--- src/rtl/base_pkg.sv ---
// Shared helpers for the base_ cell family.
package base_pkg;

    localparam int unsigned MinTimerWidth = 1;

    function automatic int unsigned clog2(input int unsigned n);
        int unsigned r;
        longint unsigned v;
        r = 0;
        v = 1;
        while (v < longint'(n)) begin
            v = v << 1;
            r++;
        end
        return r;
    endfunction

    // Width of a counter that must hold 0..n inclusive.
    function automatic int unsigned timer_width(input int unsigned n);
        int unsigned w;
        w = clog2(n + 1);
        return (w < MinTimerWidth) ? MinTimerWidth : w;
    endfunction

endpackage

--- src/rtl/base_aoreg.sv ---
// Single-entry valid/ready output register with load/pop semantics.
module base_aoreg #(
    parameter int unsigned width = 1
) (
    input  logic             clk,
    input  logic             reset,
    input  logic             load,
    input  logic [width-1:0] load_d,
    input  logic             ready,
    output logic             valid,
    output logic [width-1:0] data
);

    // A load takes priority over a pop so the slot can reload back-to-back.
    always_ff @(posedge clk) begin
        if (reset) begin
            valid <= 1'b0;
            data  <= '0;
        end else if (load) begin
            valid <= 1'b1;
            data  <= load_d;
        end else if (valid && ready) begin
            valid <= 1'b0;
        end
    end

endmodule

--- src/rtl/base_achange.sv ---
// Change filter: forwards a sample only when it differs from the last one sent,
// with an optional keep-alive refresh of the held value after an idle period.
module base_achange
    import base_pkg::*;
#(
    parameter int unsigned width          = 1,
    parameter int unsigned refresh_cycles = 0
) (
    input  logic             clk,
    input  logic             reset,
    output logic             i_r,
    input  logic             i_v,
    input  logic [0:width-1] i_d,
    input  logic             o_r,
    output logic             o_v,
    output logic [0:width-1] o_d,
    output logic             o_refresh
);

    localparam int unsigned           TimerW    = timer_width(refresh_cycles);
    localparam logic [TimerW-1:0]     TimerMax  = TimerW'(refresh_cycles);
    localparam bit                    RefreshEn = (refresh_cycles != 0);

    logic                have_ref;
    logic [0:width-1]    ref_d;
    logic [TimerW-1:0]   timer;

    logic                slot_v;
    logic [width:0]      slot_q;
    logic                slot_free;
    logic                accept;
    logic                change;
    logic                refresh;
    logic                load;
    logic [width:0]      load_d;

    always_comb begin
        slot_free = !slot_v || o_r;
        i_r       = !reset && slot_free;
        accept    = i_v && i_r;
        change    = accept && (!have_ref || (i_d != ref_d));
        // A genuine change always beats a pending refresh.
        refresh   = RefreshEn && have_ref && (timer == TimerMax) && slot_free && !change;
        load      = change || refresh;
        load_d    = change ? {i_d, 1'b0} : {ref_d, 1'b1};
    end

    always_ff @(posedge clk) begin
        if (reset) begin
            have_ref <= 1'b0;
            ref_d    <= '0;
            timer    <= '0;
        end else begin
            if (change) begin
                have_ref <= 1'b1;
                ref_d    <= i_d;
            end
            if (load) begin
                timer <= '0;
            end else if (RefreshEn && have_ref && (timer != TimerMax)) begin
                timer <= timer + TimerW'(1);
            end
        end
    end

    base_aoreg #(
        .width(width + 1)
    ) u_oreg (
        .clk   (clk),
        .reset (reset),
        .load  (load),
        .load_d(load_d),
        .ready (o_r),
        .valid (slot_v),
        .data  (slot_q)
    );

    assign o_v       = slot_v;
    assign o_d       = slot_q[width:1];
    assign o_refresh = slot_q[0];

endmodule

--- config.mk ---
export PLATFORM = ihp-sg13g2
export DESIGN_NAME = base_achange
export DESIGN_NICKNAME = d
export VERILOG_FILES = /design/src/rtl/base_pkg.sv /design/src/rtl/base_aoreg.sv /design/src/rtl/base_achange.sv
export SDC_FILE = /design/constraint.sdc
export NUM_CORES = 1
export LEC_CHECK = 0
export BUFFER_PORTS_ARGS = -buffer_cell sg13g2_buf_2
export CORE_AREA = 20 20 83 86
export CTS_CLUSTER_SIZE = 6
export DETAILED_ROUTE_END_ITERATION = 10
export DIE_AREA = 0 0 103 106
export PLACE_DENSITY = 0.3
export SYNTH_ARGS = -nofsm -noshare
export SYNTH_HDL_FRONTEND = slang
export SYNTH_SLANG_ARGS = --single-unit
--- constraint.sdc ---
create_clock -name clk -period 1.2 [get_ports clk]
set_input_delay 0.12 -clock clk [delete_from_list [all_inputs] [get_ports clk]]
set_output_delay 0.12 -clock clk [all_outputs]
set_load 0.005 [all_outputs]
# Word-level counts from Yosys, hierarchy flattened
# Cells that the tools add are included.
[totals] regBits=3 mem_bits_ro=0 mem_count=0 mem_bits_rw=0 latch_bits=0 output_inout_bits=4 wordCells=16
[op_classes] reduce_logical=10 eq_ne=1 bitwise=0 multipliers=0 div=0 shifts=0 order_cmp=0 n_addsub=0 n_mux=2
[op_table] operator="1-bit logical AND" count=4
[op_table] operator="1-bit zero test" count=3
[op_table] operator="1-bit logical OR" count=2
[op_table] operator="1-bit 2-to-1 mux" count=2
[op_table] operator="2-bit nonzero test" count=1
[op_table] operator="1-bit inequality test" count=1

# Depth between registers and ports, before layout
# Gate-level depths: netlist (run 1).
[depth] ltp_word=6 mapped_depth=3

# Hierarchy
# Synthesis (run 1) repeated with hierarchy kept, for this count alone.
[unflattened] hier_cells=27 hier_area_um2=460.9
[by_module_without_submodules] module="base_achange" instances=1 area_per_inst_um2=232.2 cells_per_inst=14
[by_module_without_submodules] module="base_aoreg" instances=1 area_per_inst_um2=228.6 cells_per_inst=13

# Worst setup path before layout (run 1)
# Ideal clock, no wire load.
[synth_path] path_kind="register to register" from="reg ref_d" to="reg u_oreg.valid" slack_ns=0.627 stages_incl_launch_ff=4 setup_ns=0.123 arrival_ns=0.450 path_cell_list="dfrbpq_1 xnor2_1 a21o_1 a21oi_2"
[synth_via] elab_chain_len=4
[synth_rtl] element="start, declared" line="base_achange.sv:25" text="logic [0:width-1] ref_d;"
[synth_rtl] element="start signal, assigned" line="base_achange.sv:56" text="ref_d <= i_d;"
[synth_rtl] element="1-bit inequality test *" line="base_achange.sv:41" text="change = accept && (!have_ref || (i_d != ref_d));"
[synth_rtl] element="1-bit logical OR *" line="base_achange.sv:41"
[synth_rtl] element="1-bit logical AND *" line="base_achange.sv:41"
[synth_rtl] element="1-bit 2-to-1 mux or 2-bit nonzero test (tied branches)"
[synth_rtl] element="end signal, assigned" line="base_aoreg.sv:17" text="valid <= 1'b0;"
[synth_rtl] element="end signal, assigned" line="base_aoreg.sv:20" text="valid <= 1'b1;"
[synth_rtl] element="end signal, assigned" line="base_aoreg.sv:23" text="valid <= 1'b0;"
[synth_rtl] element="end, declared" line="base_aoreg.sv:10" text="output logic valid,"
# Every way passes the cells marked *; elsewhere a longest branch is shown, timed or not.
# A chain may end at the register's enable or synchronous reset.

# Worst setup path in the final report (run 1)
[layout_path] from="reg u_oreg.valid" to="out i_r"
[layout_via] elab_chain_len=3
[layout_rtl] element="1-bit zero test" line="base_achange.sv:38" text="slot_free = !slot_v || o_r;"
[layout_rtl] element="1-bit logical OR" line="base_achange.sv:38"
[layout_rtl] element="1-bit logical AND" line="base_achange.sv:39" text="i_r = !reset && slot_free;"
[layout_rtl] element="end, declared" line="base_achange.sv:11" text="output logic i_r,"
# No other way between the ends.

==> results of run 1 <==
## through the flow
stage | total power, mW | std cells | area [µm²] | hold WS, ps
floorplan | 0.158 | 20 | 299 | 170
global placement | 0.172 | 26 | 356 | 271
detailed placement | 0.171 | 26 | 356 | 266
CTS | 0.255 | 30 | 388 | 121
global route | 0.265 | 30 | 388 | 118
finish | 0.253 | 30 | 388 | 121
## final cells by class
type	count	share of cell area, %
clock buffers	3	7.01
clock inverters	1	1.40
inverters	1	1.40
tie cells	4	7.48
flip-flops and latches	3	37.9
multi-input cells	11	28.5
repair buffers	7	16.4
## placed cells by master, fill, tap and decap left out, types with 2 or more instances in the layout
| cell type | count |
|---|---|
| tiehi | 3 |
| inv_1 | 2 |
| nor2_1 | 2 |
| buf_2 | 10 |
| dfrbpq_1 | 3 |
| a21oi_1 | 2 |
## routing by layer
metal / wire, µm / vias to the layer above
Metal1: - / 78
Metal2: 325 / 50
Metal3: 332 / 0
Metal4: 0 / 0
Metal5: 0 / -
## cells in the mapped netlist
cell | number | area share, %
nor2_1 | 2 | 5.1
nor2b_1 | 1 | 3.2
dfrbpq_1 | 3 | 52
nand2b_1 | 1 | 3.2
xnor2_1 | 1 | 5.1
a21o_1 | 1 | 4.5
tielo | 1 | 2.5
buf_1 | 1 | 2.5
a21oi_1 | 2 | 6.4
inv_1 | 1 | 1.9
nand3_1 | 1 | 3.2
tiehi | 1 | 2.5
a21oi_2 | 1 | 5.1
o21ai_1 | 1 | 3.2
## power groups by stage
stage	sequential, mW	clock (mW)	combinational (mW)
global route	0.146	0.0924	0.0271
CTS	0.145	0.0851	0.0248
global placement	0.147	0	0.0250
finish	0.145	0.0830	0.0242
detailed placement	0.147	0	0.0247
floorplan	0.146	0	0.0119
## critical path, stage by stage (launching register included)
cell	delay [ps]
dfrbpq_1	190
nor2b_1	150
nor2_1	60
buf_2	80
## logic make-up after synthesis
kind of cell	Yosys count	synth area share [%]
AOI/OAI and AO/OA	5	19.1
and+or+nand+nor	5	14.6
DFF	3	51.6
buffers and inverters	2	4.46
other	2	5.10
xor gates and xnor gates	1	5.10
## state kept, by name, indices dropped and copies added, names as in the netlist
| signal | count |
|---|---|
| ref_d | 1 |
| u_oreg.valid | 1 |
| have_ref | 1 |
## path summary, 6_finish.rpt
path                              startpoint           end  slack (ps)
worst max-delay path            u_oreg.valid           i_r         470
worst min-delay path                   reset  u_oreg.valid         120
worst min register to register      have_ref      have_ref         280
worst max register to register  u_oreg.valid         ref_d         580
==> results.yml, run 1 <==
global_route:
  overflow: 0
  grt.total_usage_pct: 1.05
  top_usage_layer: "Metal2"
  metal3_usage_pct: 1.97
  grt_antenna_before_repair: 0
  grt_first_pass_wirelength_um: 993
  grt_pass1_vias: 170
  grtUsagemetal4_pct: 0
  metal2_usage_pct: 2.25
  grt_max_degree: 5
cells_and_area:
  regArea_um2: 147
  final_layout_size_suffix_gt1_share_pct: 36.7
  nets: 36
  multi_input_area_um2: 111
  n_antenna_cell: 0
  final_util_pct: 10.3
  nFillCells: 300
  area_growth_pct: 36.3
drt:
  routed_via_density: 4.27
  drtIter0Drc: 0
  first_pass_iters: 1
  dr_total_vias: 128
  wl_per_cell_um: 21.9
  drc: 0
  routed_wl_um: 658
  ant_nets: 0
timing:
  fin_skew_ps: 1.82
  hold_viol_final: 0
  tightest_slew_ps: 109
  drv_fanout: 0
  final_max_slew_viol_count: 0
  fin_crit_ps: 730
  slew_headroom_pct: 95.7
  timing.setup.tns_ps: 0
  rsz0062_at_grt: "false"
  period_share_pct: 60.8
  fmax_ghz: 1.37
  setup_viol: 0
  setup_ws_ps: 470
status:
  outcome: "finished, final reports clean"
floorplan:
  pin_count: 9
  die_w_um: 103
  num_rows: 16
  start_util_pct: 7.55
  fp.dieH_um: 106
  core_area_um2: 3770
  tapcell.inserted: 0
  fp.dieArea_um2: 10900
worst_setup_path:
  path_class: "flop to primary output"
  rr_worst_depth: 3
  worstSetupEndpointType: "primary output"
  required_ps: 1080
  startpoint_type: "flop"
  crit_fanout: 3
  arrival_ps: 610
pwr:
  internal_power_mw: 0.207
  p_clk_share_pct: 32.9
  cellLeakagePower_nw: 210
  p_sw_share_pct: 18.1
  switchingPower_mw: 0.0457
  power_density_nw_per_um2: 651
  p_seq_share_pct: 57.5
  peakVddDrop_uv: 2080
  p_comb_share_pct: 9.6
yosys:
  yosysWarnings: 1
  synth_cells: 18
  syn_avg_cell_area_um2: 15.8
  synth-seq-cells: 3
  synth.distinct_cells: 14
  syn-cell-area_um2: 285
  synth_seq_area_share_pct: 51.6
cts:
  clk_latency_ps: 140
  ctsHoldBuffers: 0
  post-cts-setup-buffers: 0
  root_buffer: "buf_2"
  htreeDepth: 1
  cts_tree: "built"
  clockBufferDepth: 2
  clk_pin_slew_worst_paths_ps: 30
  clkSinkCount: 3
  numCtsBuffers: 3
  cts_resized: 0
flow_run:
  maxCapViolations: 0
worst_hold_path:
  holdPathStages: 2
  hold_class: "input port to flop"
placed_design:
  port_buffers: 7
  gp_congestion: 0.462
  place_worst_setup_slack_ps: 579
Power figures use the tool's default switching activity.
==> inputs of run 2 (changes only) <==
ABC_AREA = 1   (was default)
clock period = 0.8 ns   (was 1.2 ns; I/O delays follow)
==> results.yml, run 2 <==
cts:
  clk_pin_slew_worst_paths_ps: 30
  clkSinkCount: 3
  htreeDepth: 1
  ctsHoldBuffers: 0
  post-cts-setup-buffers: 0
  numCtsBuffers: 3
  clk_latency_ps: 130
  root_buffer: "buf_2"
  clockBufferDepth: 2
  cts_resized: 0
  cts_tree: "built"
global_route:
  overflow: 0
  grt_pass1_vias: 118
  grt_antenna_before_repair: 0
  grt.total_usage_pct: 0.944
  grt_first_pass_wirelength_um: 871
  grt_max_degree: 5
timing:
  hold_ws_ps: 95.4
  rsz0062_at_grt: "false"
  final_max_slew_viol_count: 0
  fin_crit_ps: 591
  slew_headroom_pct: 96.8
  hold_viol_final: 0
  fmax_ghz: 1.69
  setup_viol: 0
  tightest_slew_ps: 79.2
  timing.setup.tns_ps: 0
  period_share_pct: 73.8
  drv_fanout: 0
  fin_skew_ps: 1.13
yosys:
  yosysWarnings: 1
  synth_largest_area_cell: "dfrbpq_1"
  synth_ff_type: "dfrbpq_1"
  syn-cell-area_um2: 294
  syn_avg_cell_area_um2: 15.5
  synth-seq-cells: 3
  netlist.area_leader.share_pct: 50.0
  synth_seq_area_share_pct: 50.0
  synthTopCellsByCount: "3 x dfrbpq_1, 3 x nand2_1, 2 x a21oi_1"
  ys_top_cells_by_area: "dfrbpq_1 50%, nand2_1 7.4%, a21oi_1 6.2%"
  synth_cells: 19
  synth.distinct_cells: 14
status:
  outcome: "finished, final reports clean"
worst_hold_path:
  worstHoldStart: "reset"
  whs_endpoint: "u_oreg.valid"
  hold_class: "input port to flop"
  holdPathStages: 2
pwr:
  power_density_nw_per_um2: 979
  power.total_mw: 0.389
  peakVddDrop_uv: 1110
  cellLeakagePower_nw: 210
floorplan:
  core_area_um2: 3770
  die_w_um: 103
  start_util_pct: 7.79
  fp.dieH_um: 106
  num_rows: 16
  tapcell.inserted: 0
  pin_count: 9
  fp.dieArea_um2: 10900
placed_design:
  dpl.hpwl_um: 558
  post-place-cells: 27
  placed_area_um2: 365
  port_buffers: 7
  gp_congestion: 0.462
worst_setup_path:
  critical_path_cell_count: 2
  required_ps: 720
  r2r_end: "u_oreg.valid"
  startpoint_type: "flop"
  reg2reg_slack_ps: 230
  worstSetupEndpointType: "primary output"
  crit_fanout: 3
  path_class: "flop to primary output"
  slowest_stage: "dfrbpq_1"
  cp_top_family: "flip-flops"
  rr_worst_depth: 4
  arrival_ps: 510
  cp_cell_sequence: "a21oi_2 -> buf_2"
  startpoint: "u_oreg.valid"
  regToRegStartpoint: "ref_d"
  crit_path_max_incr_delay_ps: 190
  crit_buf_inv: 1
drt:
  drtIter0Drc: 2
  routed_wl_um: 619
  ant_nets: 0
  drc: 0
  routed_via_density: 3.61
  dr_total_vias: 112
  wl_per_cell_um: 20.0
  first_pass_iters: 2
cells_and_area:
  n_antenna_cell: 0
  final_area_um2: 397
  nets: 37
  nFillCells: 295
  layoutNonFillerInstCount: 31
  final_common_cell: "buf_2"
  final_cell_mix: "10 x buf_2, 3 x nand2_1, 3 x dfrbpq_1, 3 x tiehi"
  biggestRegsByFlops: "have_ref: 1 flops, ref_d: 1 flops, u_oreg.valid: 1 flops"
  final_layout_size_suffix_gt1_share_pct: 45.2
  area_growth_pct: 35.2
flow_run:
  maxCapViolations: 0
## run 2: changes by cell type in the layout (fill, tap and decap cells not counted), sizes merged
| cell | delta |
|---|---|
| nand3 | -1 |
| nor2b | -1 |
| inv | +1 |
| nor2 | -1 |
| nand2 | +4 |
| a21o | -1 |
## run 2: worst max path at each step
stage	slack, ps	endpoint
floorplan	260	ref_d
global placement	220	u_oreg.valid
detailed placement	220	u_oreg.valid
CTS	200	i_r
global route	170	i_r
finish	210	i_r
## run 2: routing by layer
layer | routed length [µm] | vias to the layer above | global-route usage, %
Metal5 | 0 | - | 0
Metal4 | 0 | 0 | 0
Metal3 | 148 | 0 | 0.955
Metal2 | 471 | 34 | 3.17
Metal1 | - | 78 | -
## run 2: metrics by stage
stage | util [%] | worst slack (ps)
finish | 10.5 | 209
global route | 10.5 | 175
CTS | 10.5 | 201
detailed placement | 9.66 | 223
global placement | 9.66 | 218
floorplan | - | 264
## run 2: kinds of logic (layout without fill, tap and decap cells)
group / Yosys count / after routing / share of synthesized area, %
simple gates: 6 / 6 / 17.9
compound gates: 4 / 4 / 14.2
flops: 3 / 3 / 50.0
buf+inv: 3 / 13 / 8.02
other cells: 2 / 4 / 4.94
xor+xnor: 1 / 1 / 4.94
## run 2: worst register-to-register path, delay by kind of cell (launching register included)
| kind | cells | stage delay [ps] |
|---|---|---|
| AO/OA/AOI/OAI | 1 | 50 |
| AND/OR/NAND/NOR | 2 | 100 |
| XOR/XNOR | 1 | 110 |
| flip-flops | 1 | 200 |
## run 2: layout make-up
cell class                 count  area (µm²)  area share, %
clock buffer                   3        27.2           6.85
clock inverter                 1        5.44           1.37
inverter                       2        16.3           4.11
multi-input combinational     11         109           27.4
sequential                     3         147           37.0
tie                            4        29.0           7.31
timing repair buffer           7        63.5           16.0
## run 2: where the power goes
group          internal [mW]  switching (mW)  total [mW]
Clock                 0.0767          0.0449       0.122
Sequential             0.219         0.00575       0.225
Combinational         0.0212          0.0216      0.0428
